The PDK used here is IHP SG13G2 with a modified .lib file: the timing, capacitance and power values were changed, while the .lef, .gds and wire RC files are unchanged. All results below are for the modified .lib, and differ from what the original PDK gives.

--- config.mk ---
export PLATFORM = ihp-sg13g2
export DESIGN_NAME = bcd_counter
export DESIGN_NICKNAME = d
export VERILOG_FILES = /design/src/rtl/bcd_counter.sv
export SDC_FILE = /design/constraint.sdc
export NUM_CORES = 1
export LEC_CHECK = 0
export BUFFER_PORTS_ARGS = -buffer_cell sg13g2_buf_2
export CORE_ASPECT_RATIO = 1.5
export CORE_MARGIN = 25
export CORE_UTILIZATION = 25
export CTS_BUF_LIST = sg13g2_buf_4
export DETAILED_ROUTE_END_ITERATION = 16
export GPL_TIMING_DRIVEN = 1
export HOLD_SLACK_MARGIN = 0.12
export LIB_FILES = /design/modified/sg13g2_stdcell_typ_1p20V_25C.lib
export SYNTH_ARGS = -nofsm -noshare
export SYNTH_HDL_FRONTEND = slang
export SYNTH_SLANG_ARGS = --single-unit
--- constraint.sdc ---
create_clock -name i_rtcclk -period 1.9 [get_ports i_rtcclk]
set_clock_uncertainty 0.1 [all_clocks]
set_input_delay 0.095 -clock i_rtcclk [delete_from_list [all_inputs] [get_ports i_rtcclk]]
set_output_delay 0.095 -clock i_rtcclk [all_outputs]
set_load 0.005 [all_outputs]
--- src/rtl/bcd_counter.sv ---
// bcd_counter: 6-digit packed-BCD stopwatch counter (mm:ss.ff layout).
// Digits from LSB: [3:0] 0-9, [7:4] 0-9, [11:8] 0-9,
// [15:12] 0-5, [19:16] 0-9, [23:20] 0-5.
// Wraps 0x595999 -> 0x000000.
// o_count mirrors the new count whenever i_latchcount is high.
// o_count is frozen while i_latchcount is low (lap hold).
// Optional feature: define BCD_COUNTER_WRAP_FLAG_EN to add o_wrap.
// o_wrap is a one-cycle registered pulse after an enabled 0x595999 -> 0 rollover.

module bcd_counter (
   input  logic        i_rtcclk,
   input  logic        i_reset_n,
   input  logic        i_countenb,
   input  logic        i_countinit,
   input  logic        i_latchcount,
`ifdef BCD_COUNTER_WRAP_FLAG_EN
   output logic [23:0] o_count,
   output logic        o_wrap
`else
   output logic [23:0] o_count
`endif
);

   logic [23:0] cnt;
   logic [23:0] cnt_next;
   logic [23:0] inc_val;
   logic        carry;
   logic [3:0]  digit;
   logic [3:0]  digit_max;

   // Ripple a BCD +1 through the digits. A digit at or above its limit rolls to 0 and passes the carry on.
   always_comb begin
      inc_val   = '0;
      carry     = 1'b1;
      digit     = '0;
      digit_max = '0;
      for (int i = 0; i < 6; i++) begin
         digit     = cnt[i*4 +: 4];
         digit_max = ((i == 3) || (i == 5)) ? 4'd5 : 4'd9;
         if (!carry) begin
            inc_val[i*4 +: 4] = digit;
         end else if (digit >= digit_max) begin
            inc_val[i*4 +: 4] = 4'd0;
         end else begin
            inc_val[i*4 +: 4] = digit + 4'd1;
            carry             = 1'b0;
         end
      end
   end

   // Select the next count: clear beats increment, increment beats hold.
   always_comb begin
      cnt_next = cnt;
      if (i_countinit) begin
         cnt_next = '0;
      end else if (i_countenb) begin
         cnt_next = inc_val;
      end
   end

   // Count register and display register; the display takes the new count in the same edge when latching.
   always_ff @(posedge i_rtcclk or negedge i_reset_n) begin
      if (!i_reset_n) begin
         cnt     <= '0;
         o_count <= '0;
      end else begin
         cnt <= cnt_next;
         if (i_latchcount) begin
            o_count <= cnt_next;
         end
      end
   end

`ifdef BCD_COUNTER_WRAP_FLAG_EN
   // Pulse o_wrap for one cycle when an enabled increment rolls every digit over.
   always_ff @(posedge i_rtcclk or negedge i_reset_n) begin
      if (!i_reset_n) begin
         o_wrap <= 1'b0;
      end else begin
         o_wrap <= i_countenb && !i_countinit && carry;
      end
   end
`endif

endmodule

--- ihp-sg13g2_excerpts/config.mk ---
# Some lines of ihp-sg13g2/config.mk
# The design's config.mk overrides what is set with ?=.
export DONT_USE_CELLS += \
sg13g2_lgcp_1 \
sg13g2_sighold \
sg13g2_slgcp_1 \
sg13g2_dfrbp_2
export MIN_ROUTING_LAYER    ?= Metal2
export MAX_ROUTING_LAYER    ?= Metal5
--- ihp-sg13g2_excerpts/tech.lef ---
# Some lines of ihp-sg13g2/lef/sg13g2_tech.lef
LAYER Metal2
  TYPE ROUTING ;
  DIRECTION VERTICAL ;
  PITCH 0.48 ;
  WIDTH 0.20 ;
END Metal2
LAYER Metal3
  TYPE ROUTING ;
  DIRECTION HORIZONTAL ;
  PITCH 0.42 ;
  WIDTH 0.20 ;
END Metal3
LAYER Metal4
  TYPE ROUTING ;
  DIRECTION VERTICAL ;
  PITCH 0.48 ;
  WIDTH 0.20 ;
END Metal4
LAYER Metal5
  TYPE ROUTING ;
  DIRECTION HORIZONTAL ;
  PITCH 0.42 ;
  WIDTH 0.20 ;
END Metal5
# Some lines of ihp-sg13g2/lef/sg13g2_stdcell.lef
SITE CoreSite
  CLASS CORE ;
  SIZE 0.48 BY 3.78 ;
END CoreSite
--- ihp-sg13g2_excerpts/setRC.tcl ---
# Some lines of ihp-sg13g2/setRC.tcl
# Resistance in kohm and capacitance in pF, per um of wire. Final timing uses extracted values instead.
set_layer_rc -layer Metal2 -resistance 2.53519E-03 -capacitance 1.69121E-04
set_layer_rc -layer Metal3 -resistance 1.54329E-03 -capacitance 1.82832E-04
set_layer_rc -layer Metal4 -resistance 6.31424E-04 -capacitance 1.66454E-04
set_layer_rc -layer Metal5 -resistance 6.84051E-04 -capacitance 8.57431E-05
set_wire_rc -signal -resistance 2.07259E-03 -capacitance 1.73072E-04
set_wire_rc -clock -resistance 2.48603E-03 -capacitance 1.44812E-04
--- ihp-sg13g2_excerpts/modified/cells.lib ---
/* modified .lib: these are not the original PDK's values */
/* Excerpt of the modified library that the flow read. It holds, for a selection of cell families,
   the type with the most instances after synthesis of run 1. Some cells of the worst setup path
   after layout of run 1 are included. Some of that path's arcs have their delay table, with only
   the index points near the path's slews and loads. The other tables are samples, cut to their
   first index points. Everything else is left out. */
/* /design/modified/sg13g2_stdcell_typ_1p20V_25C.lib (modified) */
library (sg13g2_stdcell_typ_1p20V_25C) {
  delay_model : table_lookup;
  capacitive_load_unit (1,pf);
  leakage_power_unit : "1pW";
  time_unit : "1ns";
  voltage_unit : "1V";
  nom_voltage : 1.2;
  power_lut_template (POWER_7x7ds1) {
    variable_1 : input_transition_time;
    variable_2 : total_output_net_capacitance;
  }
  lu_table_template (TIMING_DELAY_7x7ds1) {
    variable_1 : input_net_transition;
    variable_2 : total_output_net_capacitance;
  }
  power_lut_template (passive_POWER_7x1ds1) {
    variable_1 : input_transition_time;
  }
  cell (sg13g2_a21oi_1) {
    area : 9.072;
    cell_leakage_power : 139.662;
    pin (Y) {
      direction : "output";
      function : "!((A1*A2)+B1)";
      timing () {
        related_pin : "A1";
        timing_sense : negative_unate;
        timing_type : combinational;
        cell_rise (TIMING_DELAY_7x7ds1) {
          index_1 ("0.0186, 0.0966, 0.174");
          index_2 ("0.001, 0.0234, 0.039");
          values ( \
            "0.027677, 0.105435, 0.158554", \
            "0.0428622, 0.124586, 0.177955", \
            "0.0511746, 0.140687, 0.194735" \
          );
        }
      }
    }
    pin (A1) {
      direction : "input";
      capacitance : 0.00280295;
      rise_capacitance : 0.00277691;
      fall_capacitance : 0.00282899;
    }
    pin (A2) {
      direction : "input";
      capacitance : 0.00283603;
      rise_capacitance : 0.00287911;
      fall_capacitance : 0.00279294;
    }
    pin (B1) {
      direction : "input";
      capacitance : 0.00267681;
      rise_capacitance : 0.00274238;
      fall_capacitance : 0.00261124;
    }
  }
  cell (sg13g2_and2_1) {
    area : 9.072;
    cell_leakage_power : 155.499;
    pin (X) {
      direction : "output";
      function : "(A*B)";
      timing () {
        related_pin : "A";
        timing_sense : positive_unate;
        timing_type : combinational;
        cell_rise (TIMING_DELAY_7x7ds1) {
          index_1 ("0.0186, 0.0966, 0.174");
          index_2 ("0.001, 0.0234");
          values ( \
            "0.0404415, 0.0824", \
            "0.0600772, 0.102629", \
            "0.0729627, 0.116019" \
          );
        }
      }
    }
    pin (A) {
      direction : "input";
      capacitance : 0.00246628;
      rise_capacitance : 0.00246804;
      fall_capacitance : 0.00246452;
    }
    pin (B) {
      direction : "input";
      capacitance : 0.00246004;
      rise_capacitance : 0.00251181;
      fall_capacitance : 0.00240826;
    }
  }
  cell (sg13g2_buf_1) {
    area : 7.2576;
    cell_leakage_power : 153.341;
    pin (X) {
      direction : "output";
      function : "A";
    }
    pin (A) {
      direction : "input";
      capacitance : 0.00203705;
      rise_capacitance : 0.00206346;
      fall_capacitance : 0.00201065;
    }
  }
  cell (sg13g2_buf_2) {
    area : 9.072;
    pin (X) {
      direction : "output";
      function : "A";
      timing () {
        related_pin : "A";
        timing_sense : positive_unate;
        timing_type : combinational;
        cell_rise (TIMING_DELAY_7x7ds1) {
          index_1 ("0.0186, 0.0966, 0.174");
          index_2 ("0.001, 0.0468");
          values ( \
            "0.0426119, 0.0959135", \
            "0.0710664, 0.125189", \
            "0.0894771, 0.144726" \
          );
        }
      }
    }
    pin (A) {
      direction : "input";
      capacitance : 0.00235733;
      rise_capacitance : 0.0023967;
      fall_capacitance : 0.00231797;
    }
  }
  cell (sg13g2_dfrbpq_1) {
    area : 48.9888;
    cell_leakage_power : 556.462;
    pin (Q) {
      direction : "output";
      function : "IQ";
      timing () {
        related_pin : "CLK";
        timing_sense : non_unate;
        timing_type : rising_edge;
        cell_rise (TIMING_DELAY_7x7ds1) {
          index_1 ("0.0186, 0.0966, 0.174");
          index_2 ("0.001, 0.0234, 0.039");
          values ( \
            "0.137555, 0.194969, 0.233087", \
            "0.170617, 0.228538, 0.266758", \
            "0.193206, 0.25102, 0.28923" \
          );
        }
      }
    }
    pin (CLK) {
      direction : "input";
      capacitance : 0.0034621;
      rise_capacitance : 0.00371169;
      fall_capacitance : 0.00317091;
      internal_power () {
        rise_power (passive_POWER_7x1ds1) {
          index_1 ("0.0186, 0.0966, 0.174");
          values ( \
            "0.0082851, 0.00799537, 0.00801517" \
          );
        }
      }
    }
    pin (D) {
      direction : "input";
      capacitance : 0.00177452;
      rise_capacitance : 0.00176191;
      fall_capacitance : 0.00178715;
    }
    pin (RESET_B) {
      direction : "input";
      capacitance : 0.00635832;
      rise_capacitance : 0.00637074;
      fall_capacitance : 0.00634798;
    }
    ff (IQ,IQN) {
      clear : "RESET_B'";
      clocked_on : "CLK";
      next_state : "D";
    }
  }
  cell (sg13g2_inv_1) {
    area : 5.4432;
    cell_leakage_power : 58.593;
    pin (Y) {
      direction : "output";
      function : "!(A)";
      timing () {
        related_pin : "A";
        timing_sense : negative_unate;
        timing_type : combinational;
        cell_rise (TIMING_DELAY_7x7ds1) {
          index_1 ("0.0186, 0.0966, 0.174");
          index_2 ("0.001, 0.0234");
          values ( \
            "0.0113106, 0.0466933", \
            "0.0219084, 0.0700585", \
            "0.0272026, 0.0885665" \
          );
        }
      }
    }
    pin (A) {
      direction : "input";
      capacitance : 0.00275275;
      rise_capacitance : 0.00280243;
      fall_capacitance : 0.00270308;
    }
  }
  cell (sg13g2_mux2_1) {
    area : 18.144;
    cell_leakage_power : 278.363;
    pin (X) {
      direction : "output";
      function : "(!S*A0)+(S*A1)";
      timing () {
        related_pin : "A1";
        timing_sense : positive_unate;
        timing_type : combinational;
        cell_rise (TIMING_DELAY_7x7ds1) {
          index_1 ("0.0966, 0.174");
          index_2 ("0.001, 0.0234");
          values ( \
            "0.0972608, 0.165366", \
            "0.117336, 0.18774" \
          );
        }
      }
      internal_power () {
        related_pin : "S";
        rise_power (POWER_7x7ds1) {
          index_1 ("0.0186, 0.0966, 0.174");
          index_2 ("0.001, 0.0234, 0.039");
          values ( \
            "0.00807833, 0.00841706, 0.00844153", \
            "0.00799703, 0.00831859, 0.00837057", \
            "0.00796926, 0.00822781, 0.00828263" \
          );
        }
      }
    }
    pin (A0) {
      direction : "input";
      capacitance : 0.00244688;
      rise_capacitance : 0.00248425;
      fall_capacitance : 0.00240951;
    }
    pin (A1) {
      direction : "input";
      capacitance : 0.00253846;
      rise_capacitance : 0.00257567;
      fall_capacitance : 0.00250124;
    }
    pin (S) {
      direction : "input";
      capacitance : 0.00444427;
      rise_capacitance : 0.004485;
      fall_capacitance : 0.00440355;
    }
  }
  cell (sg13g2_nand2_1) {
    area : 7.2576;
    cell_leakage_power : 130.805;
    pin (Y) {
      direction : "output";
      function : "!(A*B)";
      timing () {
        related_pin : "A";
        timing_sense : negative_unate;
        timing_type : combinational;
        cell_fall (TIMING_DELAY_7x7ds1) {
          index_1 ("0.0186, 0.0966, 0.174");
          index_2 ("0.001, 0.0234");
          values ( \
            "0.019597, 0.0806923", \
            "0.0344053, 0.107639", \
            "0.0427523, 0.130779" \
          );
        }
      }
    }
    pin (A) {
      direction : "input";
      capacitance : 0.00277049;
      rise_capacitance : 0.00281053;
      fall_capacitance : 0.00273045;
    }
    pin (B) {
      direction : "input";
      capacitance : 0.002859;
      rise_capacitance : 0.00297219;
      fall_capacitance : 0.00274579;
    }
  }
  cell (sg13g2_nor2_1) {
    area : 7.2576;
    cell_leakage_power : 93.7036;
    pin (Y) {
      direction : "output";
      function : "!(A+B)";
    }
    pin (A) {
      direction : "input";
      capacitance : 0.00386166;
      rise_capacitance : 0.00382547;
      fall_capacitance : 0.00389786;
    }
    pin (B) {
      direction : "input";
      capacitance : 0.00370721;
      rise_capacitance : 0.00380082;
      fall_capacitance : 0.00361358;
    }
  }
  cell (sg13g2_nor3_1) {
    area : 9.072;
    pin (Y) {
      direction : "output";
      function : "!(A+B+C)";
      timing () {
        related_pin : "C";
        timing_sense : negative_unate;
        timing_type : combinational;
        cell_rise (TIMING_DELAY_7x7ds1) {
          index_1 ("0.0186, 0.0966, 0.174");
          index_2 ("0.001, 0.0234, 0.039");
          values ( \
            "0.0544203, 0.253344, 0.388592", \
            "0.0791287, 0.282467, 0.418245", \
            "0.0954337, 0.312491, 0.447959" \
          );
        }
      }
    }
    pin (A) {
      direction : "input";
      capacitance : 0.00382394;
      rise_capacitance : 0.00377207;
      fall_capacitance : 0.00387581;
    }
    pin (B) {
      direction : "input";
      capacitance : 0.00383827;
      rise_capacitance : 0.00382607;
      fall_capacitance : 0.00385049;
    }
    pin (C) {
      direction : "input";
      capacitance : 0.00368143;
      rise_capacitance : 0.00377975;
      fall_capacitance : 0.0035831;
    }
  }
  cell (sg13g2_o21ai_1) {
    area : 9.072;
    cell_leakage_power : 184.894;
    pin (Y) {
      direction : "output";
      function : "!((A1+A2)*B1)";
      timing () {
        related_pin : "A1";
        timing_sense : negative_unate;
        timing_type : combinational;
        cell_rise (TIMING_DELAY_7x7ds1) {
          index_1 ("0.0186, 0.0966");
          index_2 ("0.001, 0.0234");
          values ( \
            "0.0401049, 0.134176", \
            "0.057209, 0.153619" \
          );
        }
      }
      internal_power () {
        related_pin : "B1";
        rise_power (POWER_7x7ds1) {
          index_1 ("0.0186, 0.0966");
          index_2 ("0.001, 0.0234");
          values ( \
            "0.00113925, 0.00148473", \
            "0.00103608, 0.00132595" \
          );
        }
      }
    }
    pin (A1) {
      direction : "input";
      capacitance : 0.0043493;
      rise_capacitance : 0.00446879;
      fall_capacitance : 0.00422981;
    }
    pin (A2) {
      direction : "input";
      capacitance : 0.00430937;
      rise_capacitance : 0.00455053;
      fall_capacitance : 0.00406822;
    }
    pin (B1) {
      direction : "input";
      capacitance : 0.00414042;
      rise_capacitance : 0.00425651;
      fall_capacitance : 0.00402434;
    }
  }
  cell (sg13g2_or3_1) {
    area : 12.7008;
    cell_leakage_power : 198.734;
    pin (X) {
      direction : "output";
      function : "(A+B+C)";
      timing () {
        related_pin : "A";
        timing_sense : positive_unate;
        timing_type : combinational;
        cell_rise (TIMING_DELAY_7x7ds1) {
          index_1 ("0.0186, 0.0966, 0.174");
          index_2 ("0.001, 0.0234");
          values ( \
            "0.0561641, 0.115011", \
            "0.0917345, 0.150925", \
            "0.115918, 0.176058" \
          );
        }
      }
    }
    pin (A) {
      direction : "input";
      capacitance : 0.00228292;
      rise_capacitance : 0.00229223;
      fall_capacitance : 0.00227362;
    }
    pin (B) {
      direction : "input";
      capacitance : 0.00222431;
      rise_capacitance : 0.00225665;
      fall_capacitance : 0.00219197;
    }
    pin (C) {
      direction : "input";
      capacitance : 0.00211471;
      rise_capacitance : 0.00219946;
      fall_capacitance : 0.00202997;
    }
  }
  cell (sg13g2_xnor2_1) {
    area : 14.5152;
    cell_leakage_power : 183.081;
    pin (Y) {
      direction : "output";
      function : "!(A^B)";
      timing () {
        related_pin : "B";
        timing_sense : non_unate;
        timing_type : combinational;
        cell_fall (TIMING_DELAY_7x7ds1) {
          index_1 ("0.3294, 0.6408, 1.263");
          index_2 ("0.001, 0.0234, 0.039");
          values ( \
            "0.0808876, 0.199703, 0.259134", \
            "0.0995218, 0.261798, 0.335061", \
            "0.120414, 0.352772, 0.44936" \
          );
        }
      }
    }
    pin (A) {
      direction : "input";
      capacitance : 0.0062964;
      rise_capacitance : 0.00633358;
      fall_capacitance : 0.00625923;
    }
    pin (B) {
      direction : "input";
      capacitance : 0.00569891;
      rise_capacitance : 0.00572276;
      fall_capacitance : 0.00567505;
    }
  }
}
Results with the modified .lib:
; ---- Cells and area after synthesis of run 1, for the excerpt's cell types
[synth_cell_usage]
columns = lib_cell, n, total_area_um2
row1 = dfrbpq_1, 48, 2351.5
row2 = o21ai_1, 21, 190.5
row3 = nand2_1, 21, 152.4
row4 = a21oi_1, 16, 145.2
row5 = nor2_1, 16, 116.1
row6 = nor3_1, 14, 127.0
row7 = mux2_1, 13, 235.9
row8 = inv_1, 13, 70.8
row9 = and2_1, 5, 45.4
row10 = buf_1, 5, 36.3
row11 = xnor2_1, 3, 43.5
row12 = or3_1, 3, 38.1
row13 = other types (18), 53, 651.2
row14 = all cells, 231, 4203.8

; ---- Worst setup path after layout of run 1, arc by arc
; Loads are pin plus wire capacitance. Wire resistance can move a delay away from a plain table lookup.
[layout_path_start]
path_type = input to register
input_arrival_ns = 0.0950
[layout_arcs]
columns = lib_cell, arc, edge_in_out, input_wire_delay_ns, input_slew_ns, fanout, load_cap_pF, cell_delay_ns
row1 = dlygate4sd3_1, A to X, rise to rise, 0.0000, 0.0001, 1, 0.0044, 0.2639
row2 = buf_2, A to X, rise to rise, 0.0000, 0.0300, 8, 0.0380, 0.0894
row3 = nand2_1, A to Y, rise to fall, 0.0005, 0.0656, 3, 0.0138, 0.0676
row4 = nor4_1, D to Y, fall to rise, 0.0001, 0.0616, 2, 0.0172, 0.2770
row5 = xnor2_1, B to Y, rise to fall, 0.0004, 0.3309, 1, 0.0060, 0.1077
row6 = nor3_1, C to Y, fall to rise, 0.0001, 0.0614, 2, 0.0056, 0.1091
row7 = mux2_1, A1 to X, rise to rise, 0.0000, 0.1136, 1, 0.0032, 0.1083
[layout_path_end]
arrival_time_ns = 1.1192
required_ns = 1.8629
setup_slack_ns = 0.7437

Results with the modified .lib:
==> metrics.txt, run 1 <==
status=completed; Bufs on Longest Clock Path=2; Die Width=156 µm; CTS Sinks=48; Max-slew headroom=86.8%; FF+latch count, synth=48; largest net degree at the start of global routing=9; Syn Inst Count=231; Crit. End Element=flip-flop; max-fanout violation count=0; Synth area leaders=dfrbpq_1 (56%), mux2_1 (5.6%), o21ai_1 (4.5%); global-route wire length before repair=12000 µm; most frequent cells in the layout=dfrbpq_1 (48), buf_2 (28), nand2_1 (21), o21ai_1 (21), buf_1 (17); Vias=1803; Root Driver=buf_4; WHS=0.138 ns; Post-DP HPWL=5840 µm; Startpoint Class=input port; initial antenna violation count=0; number of global-route vias before repair=1863; routed len/inst=26.8 µm; Ports=29; core area=0.0163 mm²; Max Clk Rate=0.865 GHz; diodes inserted=0; crit path kind=in2reg; synth warn=1; Yosys top cell area share=55.9%; Post-Syn Nets=236; total grt overflow=0; max incr delay on CP=0.28 ns; Main synth FF type=dfrbpq_1; full die area=0.0326 mm²; commonest non-fill, non-tap cell in the layout=dfrbpq_1; Die Ht=209 µm; share of post-route cells with drive strength above 1=15.4%; Placer Congestion=0.485; IO buf count=28; Cell Area, Synth=0.00420 mm²; post-layout min period=1.16 ns; total power=0.00145 W; Remaining DRCs=0; Initial DRC Count=89; TritonCTS clock tree=built; Final Hold Viols=0; Worst EP arrival=1.12 ns; final setup vio count=0; TritonCTS Buffers=9; row count=41; register area share after synthesis=55.9%; nets=286; Starting Density=25.8%; P_leak=765 nW; setup_tns=0 ns; via/cell ratio=6.46; post-synthesis average cell area=18.2 µm²; RSZ-0062 raised after global routing=no; Cell Chain, Critical Path=dlygate4sd3_1, buf_2, nand2_1, nor4_1, xnor2_1, nor3_1, mux2_1; Hold WC Path Type=reg2reg; Final Routed Wirelength=7470 µm; GRT Util Overall=3.26%; Clk pin slew, worst setup/hold paths=0.04 ns; Fillers=1115; clock insertion delay at the later pin of the skew report=0.17 ns; crit path max fanout=8; Max stage delay cell, worst path=nor4_1; n_taps=0; max-cap viol count=0; area leader, netlist=dfrbpq_1; CP Data Required Time=1.86 ns; Clock H-tree levels=3; Unique masters post-synth=30; P&R area growth vs syn=10.6%; drt pass-1 iters=5; worst slew pin tran=0.331 ns; Peak VDD IR=2200 µV; setup bufs post-CTS=0; power per cell area=311 mW/mm²; Final period util=60.9%; antenna-violating nets left=0; Max Slew Vio Count=0
-- state kept, by name, indices dropped and copies added (netlist names) --
register  flops
cnt          24
o_count      24
-- layout make-up --
cell class / count / area, µm² / share of cell area, %
sequential: 48 / 2350 / 50.6
multi-input combinational: 160 / 1650 / 35.6
timing repair buffer: 49 / 443 / 9.52
clock buffer: 9 / 131 / 2.81
inverter: 13 / 70.8 / 1.52
-- final timing paths --
kind	startpoint	endpoint	slack, ns	cells after the start
max	i_countenb	o_count[8]	0.74	7
min	o_count[18]	o_count[18]	0.14	2
max reg2reg	cnt[5]	o_count[8]	0.75	5
min reg2reg	o_count[18]	o_count[18]	0.14	2
max in group asynchronous	i_reset_n	cnt[23]	0.93	5
min in group asynchronous	i_reset_n	cnt[13]	0.28	2
-- metal layers --
metal,global-route usage (%),vias to the layer above,wire (µm)
Metal1,-,955,-
Metal2,8.36,824,4260
Metal3,4.93,24,3080
Metal4,0.0956,0,129
Metal5,0,-,0
-- per-stage QoR --
stage | utilization [%] | std cells | instance area, µm² | setup slack (ns)
floorplan | - | 231 | 4200 | 0.846
global placement | 27.3 | 266 | 4450 | 0.766
detailed placement | 27.3 | 266 | 4450 | 0.760
CTS | 28.5 | 279 | 4650 | 0.747
global route | 28.5 | 279 | 4650 | 0.635
finish | 28.5 | 279 | 4650 | 0.744
-- kinds of logic after synthesis --
| logic type | count (synthesis) | synth area share, % |
|---|---|---|
| DFF | 48 | 55.9 |
| muxes | 14 | 6.09 |
| and+or+nand+nor | 95 | 20.9 |
| AOI/OAI and AO/OA | 48 | 11.3 |
| buffers and inverters | 23 | 4.70 |
| xor gates and xnor gates | 3 | 1.04 |
-- critical path: cells and delay by family --
family / cells / cell delay (ns)
muxes: 1 / 0.11
xor gates and xnor gates: 1 / 0.11
and+or+nand+nor: 3 / 0.46
buffers and inverters: 2 / 0.35
-- synth_stat cells, drive strengths merged, types with 5 or more instances --
| master | n |
|---|---|
| buf | 9 |
| nor3 | 17 |
| nor2 | 16 |
| and2 | 5 |
| nand4 | 6 |
| inv | 13 |
| o21ai | 21 |
| nand2 | 21 |
| mux2 | 14 |
| dfrbpq | 48 |
| nor4 | 7 |
| nor2b | 8 |
| a21oi | 16 |
-- where the power goes --
| part | internal [W] | switching [W] |
|---|---|---|
| clock network | 0.000109 | 0.000229 |
| registers | 0.00103 | 0.00000592 |
| logic | 0.0000207 | 0.0000478 |
| total | 0.00116 | 0.000283 |
-- repair_timing --
| item | 4_1_cts | 5_1_grt |
|---|---|---|
| hold buffers | 4 | 0 |
| gates resized for setup | 0 | 0 |
| hold endpoints to repair | 28 | 0 |
Note: power is estimated with default switching activity, not from simulation.
==> inputs of run 2 (changes only) <==
==> constraint.sdc (replaced) <==
create_clock -name i_rtcclk -period 1.1 [get_ports i_rtcclk]
set_clock_uncertainty 0.1 [all_clocks]
set_input_delay 0.055 -clock i_rtcclk [delete_from_list [all_inputs] [get_ports i_rtcclk]]
set_output_delay 0.055 -clock i_rtcclk [all_outputs]
set_load 0.005 [all_outputs]
Results with the modified .lib:
==> metrics.txt, run 2 (same netlist as run 1, synthesis figures left out) <==
status=completed; global-route wire length before repair=12200 µm (+2.0%); Die Width=156 µm (unchanged); Crit. End Element=flip-flop; P&R area growth vs syn=15.1%; Post-Place Cells=281 (+5.6%); core area=0.0163 mm² (unchanged); Final Routed Wirelength=8000 µm (+7.1%); Clk pin slew, worst setup/hold paths=0.04 ns (about the same); Seq. cell area=0.00235 mm² (about the same); crit path max fanout=5 (-3); Metal3 wire length=3180 µm (+3.4%); DP Area=0.00457 mm² (+2.6%); final setup vio count=0 (unchanged); Starting Density=25.8% (unchanged); biggest regs=cnt: 24 flops, o_count: 24 flops; CTS Sinks=48 (unchanged); worst slew pin tran=0.217 ns (-0.114 ns); CP Data Required Time=1.07 ns (-0.79 ns); P_leak=759 nW (-0.74%); TritonCTS Buffers=9 (unchanged); DRT Metal2 WL=4420 µm (+3.7%); Die Ht=209 µm (unchanged); hold path start=o_count[18]; Initial DRC Count=144 (+62%); Final Hold Viols=0 (unchanged); diodes inserted=0 (unchanged); Remaining DRCs=0 (unchanged); Bufs on Longest Clock Path=2 (unchanged); IO buf count=28 (unchanged); clock insertion delay at the later pin of the skew report=0.17 ns (about the same); antenna-violating nets left=0 (unchanged); worst-case reg-to-reg path depth=7 (+2); routed len/inst=26.9 µm (+0.59%); max-cap viol count=0 (unchanged); post-route design area=0.00484 mm² (+4.1%); Root Driver=buf_4; crit path kind=reg2reg; Hold WC Path Type=reg2reg; post-layout min period=1.04 ns; Clock H-tree levels=3 (unchanged); Multi-input gate area=0.00169 mm² (+2.3%); R2R Setup Slk=0.06 ns (-0.69 ns); Worst R2R End=o_count[19]; TritonCTS clock tree=built; Final Non-Filler Cells=297 (+6.5%); n_taps=0 (unchanged); Startpoint Class=flip-flop; commonest non-fill, non-tap cell in the layout=dfrbpq_1; Layout Utilization=29.7% (+1.2 points); drt pass-1 iters=4 (-1); Ports=29 (unchanged); Placer Congestion=0.486 (+0.23%); largest net degree at the start of global routing=9 (unchanged); max-fanout violation count=0 (unchanged); Metal4 wire len=398 µm (+210%); Min-Delay Path Depth=2 (unchanged); most frequent cells in the layout=dfrbpq_1 (47), buf_2 (34), buf_1 (28); total grt overflow=0 (unchanged); Fillers=1096 (-1.7%); GRT Util Overall=3.39% (+0.13 points); Max Slew Vio Count=0 (unchanged); nets=304 (+6.3%); power per cell area=520 mW/mm² (+67%); Final period util=94.3%; Post-DP HPWL=6320 µm (+8.3%); Max Clk Rate=0.964 GHz; via/cell ratio=6.46 (about the same); row count=41 (unchanged); Peak VDD IR=4140 µV (+88%); full die area=0.0326 mm² (unchanged); hold path endpoint=o_count[18]; number of global-route vias before repair=1867 (+0.21%); worst reg2reg startpoint=cnt[6]; Max-slew headroom=91.3% (+4.5 points); initial antenna violation count=0 (unchanged); Worst EP arrival=1.01 ns (-0.11 ns); Vias=1919 (+6.4%); RSZ-0062 raised after global routing=yes; share of post-route cells with drive strength above 1=18.9% (+3.4 points)
run 2: cell type report:
| type | instances | area share (%) |
|---|---|---|
| sequential | 48 | 48.6 |
| multi-input combinational | 160 | 35.0 |
| timing repair buffer | 67 | 12.3 |
| clock buffer | 9 | 2.70 |
| inverter | 13 | 1.46 |
run 2: worst max-delay path by stage:
stage	startpoint	end	slack [ns]	cells after the start
final	cnt[6]	o_count[19]	0.06	7
after floorplan	cnt[8]	cnt[20]	0.05	5
after global placement	cnt[0]	o_count[8]	0.01	6
after detailed placement	cnt[0]	o_count[8]	0.02	6
after global routing	cnt[3]	o_count[8]	-0.02	7
after CTS	cnt[0]	o_count[8]	0.003	6
run 2: through the flow:
step                      total power (W)  setup WS [ns]  setup TNS, ns  hold slack, ns
after CTS                         0.00253        0.00298              0           0.137
after floorplan                   0.00187         0.0458              0          0.0404
after detailed placement          0.00193         0.0210              0           0.103
after global routing              0.00261        -0.0187        -0.0187           0.144
final                             0.00252         0.0627              0           0.134
after global placement            0.00193         0.0128              0           0.105
run 2: power breakdown:
group	switching, W	internal (W)
clock network	0.000405	0.000188
registers	0.0000104	0.00179
logic	0.0000857	0.0000388
total	0.000501	0.00201
run 2: what timing repair did:
item | 4_1_cts | 5_1_grt
gates resized for setup | 0 | 9
endpoints found under the setup margin | 0 | 17
hold buffers | 5 | 0
setup buffers | 0 | 2
endpoints found under the hold margin | 47 | 0
run 2: worst max-delay path, cell delays in order (launching register included):
cell and delay [ns]:
dfrbpq_1 0.21, nor3_2 0.07, nor4_2 0.14, buf_2 0.10
nand3_1 0.10, buf_1 0.08, o21ai_1 0.07, o21ai_1 0.05
run 2: metal layers:
layer   GRT usage, %  part of all wire, %  vias to the layer above
Metal1             -                    -                      992
Metal2          9.16                   55                      870
Metal3          4.79                   40                       57
Metal4        0.0546                  5.0                        0
Metal5             0                    0                        -
==> inputs of run 3 (changes only) <==
--- a/config.mk
+++ b/config.mk
@@ -7,8 +7,7 @@
 export LEC_CHECK = 0
 export BUFFER_PORTS_ARGS = -buffer_cell sg13g2_buf_2
 export CORE_ASPECT_RATIO = 1.5
-export CORE_MARGIN = 25
-export CORE_UTILIZATION = 25
+export CORE_UTILIZATION = 29
 export CTS_BUF_LIST = sg13g2_buf_4
 export DETAILED_ROUTE_END_ITERATION = 16
 export GPL_TIMING_DRIVEN = 1
Results with the modified .lib:
==> metrics.txt, run 3 (same netlist as run 1, synthesis figures left out) <==
P_leak=618 nW (-19%); DRT Metal2 WL=4520 µm (+2.3%); Clk pin slew, worst setup/hold paths=0.04 ns (about the same); most frequent cells in the layout=dfrbpq_1 (45), buf_2 (32), buf_1 (28); Starting Density=29.9% (+4.1 points); TritonCTS clock tree=built; core area=0.0141 mm² (-14%); Vias=1868 (-2.7%); Setup crit start=cnt[16]; CP endpoint=cnt[20]; Worst R2R End=cnt[20]; Post-DP HPWL=6030 µm (-4.7%); max-cap viol count=0 (unchanged); Fillers=930 (-15%); IO buf count=28 (unchanged); Root Driver=buf_4; max-fanout violation count=0 (unchanged); WHS=0.135 ns (+0.000540 ns); Metal2 Track Usage GR=12.8% (+3.7 points); Placer Congestion=0.460 (-5.5%); Peak VDD IR=3810 µV (-7.9%); Remaining DRCs=0 (unchanged); CP Data Required Time=1.07 ns (about the same); Ports=29 (unchanged); Max Clk Rate=0.971 GHz (+0.69%); number of global-route vias before repair=1853 (-0.75%); Crit. End Element=flip-flop; antenna-violating nets left=0 (unchanged); power per cell area=523 mW/mm² (+0.65%); Max Slew Vio Count=0 (unchanged); post-layout min period=1.03 ns (-0.00710 ns); Clock H-tree levels=3 (unchanged); total grt overflow=0 (unchanged); GRT busiest layer=Metal2; Post-Place Cells=280 (-0.36%); Metal4 wire len=304 µm (-24%); Metal4 GRT Util=0% (-0.055 points); Multi-input gate area=0.00167 mm² (-1.4%); global-route wire length before repair=12200 µm (+0.18%); Max-slew headroom=90.3% (-1.0 points); row count=38 (-7.3%); Final Routed Wirelength=7810 µm (-2.4%); clock insertion delay at the later pin of the skew report=0.17 ns (about the same); Bufs on Longest Clock Path=2 (unchanged); Metal3 Use GR=6.25% (+1.5 points); crit path kind=reg2reg; Seq. cell area=0.00236 mm² (+0.15%); nets=303 (-0.33%); largest net degree at the start of global routing=9 (unchanged); routed len/inst=26.4 µm (-2.0%); worst-case reg-to-reg path depth=5 (-2); Metal3 wire length=2980 µm (-6.2%); Initial DRC Count=140 (-2.8%); RSZ-0062 raised after global routing=yes; diodes inserted=0 (unchanged); post-route design area=0.00482 mm² (-0.49%); commonest non-fill, non-tap cell in the layout=dfrbpq_1; biggest regs=cnt: 24 flops, o_count: 24 flops; worst reg2reg startpoint=cnt[16]; Final Non-Filler Cells=296 (-0.34%); R2R Setup Slk=0.07 ns (about the same); crit path max fanout=6 (+1); Die Ht=182 µm (-13%); initial antenna violation count=0 (unchanged); full die area=0.0243 mm² (-25%); via/cell ratio=6.31 (-2.3%); TritonCTS Buffers=9 (unchanged); Hold WC Path Type=reg2reg; Final period util=93.7% (-0.65 points); status=completed; Worst EP arrival=1.00 ns (about the same); Die Width=133 µm (-14%); GRT Util Overall=4.58% (+1.2 points); worst slew pin tran=0.243 ns (+0.0257 ns); n_taps=0 (unchanged); drt pass-1 iters=4 (unchanged); Final Hold Viols=0 (unchanged); P&R area growth vs syn=14.6%; DP Area=0.00456 mm² (-0.16%); CTS Sinks=48 (unchanged); share of post-route cells with drive strength above 1=17.9% (-0.95 points); final setup vio count=0 (unchanged); Startpoint Class=flip-flop
## run 3: cell count changes in the layout (fill, tap and decap cells not counted)
cell	change
nor2_2	-2
and2_2	-1
and2_1	+1
nor4_1	+2
buf_2	-2
nor4_2	-2
nor2_1	+2
nor3_1	-1
buf_4	+1
nor3_2	+1
dfrbpq_2	+2
dfrbpq_1	-2
## run 3: how the worst min path moves through the flow
| stage | slack [ns] | cells past startpoint | to | from |
|---|---|---|---|---|
| 3_5_place_dp | 0.1 | 2 | cnt[1] | i_countinit |
| 6_report | 0.13 | 2 | o_count[9] | o_count[9] |
| 2_1_floorplan | 0.04 | 0 | cnt[0] | i_reset_n |
| 5_1_grt | 0.15 | 2 | o_count[9] | o_count[9] |
| 3_3_place_gp | 0.09 | 2 | cnt[1] | i_countinit |
| 4_1_cts | 0.14 | 2 | o_count[9] | o_count[9] |
## run 3: per-layer routing
layer | part of all wire [%] | vias up
Metal2 | 58 | 826
Metal4 | 3.9 | 0
Metal5 | 0 | -
Metal3 | 38 | 50
Metal1 | - | 992
## run 3: worst max-delay path, cell delays in order, from the launching register on
cell and delay, ns:
dfrbpq_1 0.23, nor3_2 0.08, nor2b_1 0.13, and4_2 0.16, mux2_2 0.17, nor2b_1 0.07
## run 3: layout make-up
class | count | area share [%]
Timing Repair Buffer | 66 | 12.2
Multi-Input combinational cell | 160 | 34.7
Clock buffer | 9 | 2.71
Inverter | 13 | 1.47
Sequential cell | 48 | 48.9
## run 3: where the power goes
| part | switching [W] | internal [W] | total (W) |
|---|---|---|---|
| combinational | 0.0000862 | 0.0000397 | 0.000126 |
| sequential | 0.0000110 | 0.00179 | 0.00180 |
| clock | 0.000406 | 0.000188 | 0.000595 |
| total | 0.000504 | 0.00202 | 0.00252 |
## run 3: through the flow
stage	setup WS (ns)	power [W]	utilization (%)	setup TNS [ns]
2_1_floorplan	0.0458	0.00187	-	0
3_3_place_gp	0.0704	0.00193	32.4	0
3_5_place_dp	0.0270	0.00193	32.4	0
4_1_cts	0.0169	0.00254	33.9	0
5_1_grt	-0.0204	0.00261	34.2	-0.0294
6_report	0.0698	0.00252	34.2	0
## run 3: what timing repair did
action	4_1_cts	5_1_grt
setup buffers	0	2
hold buffers	5	0
hold endpoints to repair	44	0
resized for setup	0	6
endpoints found under the setup margin	0	17
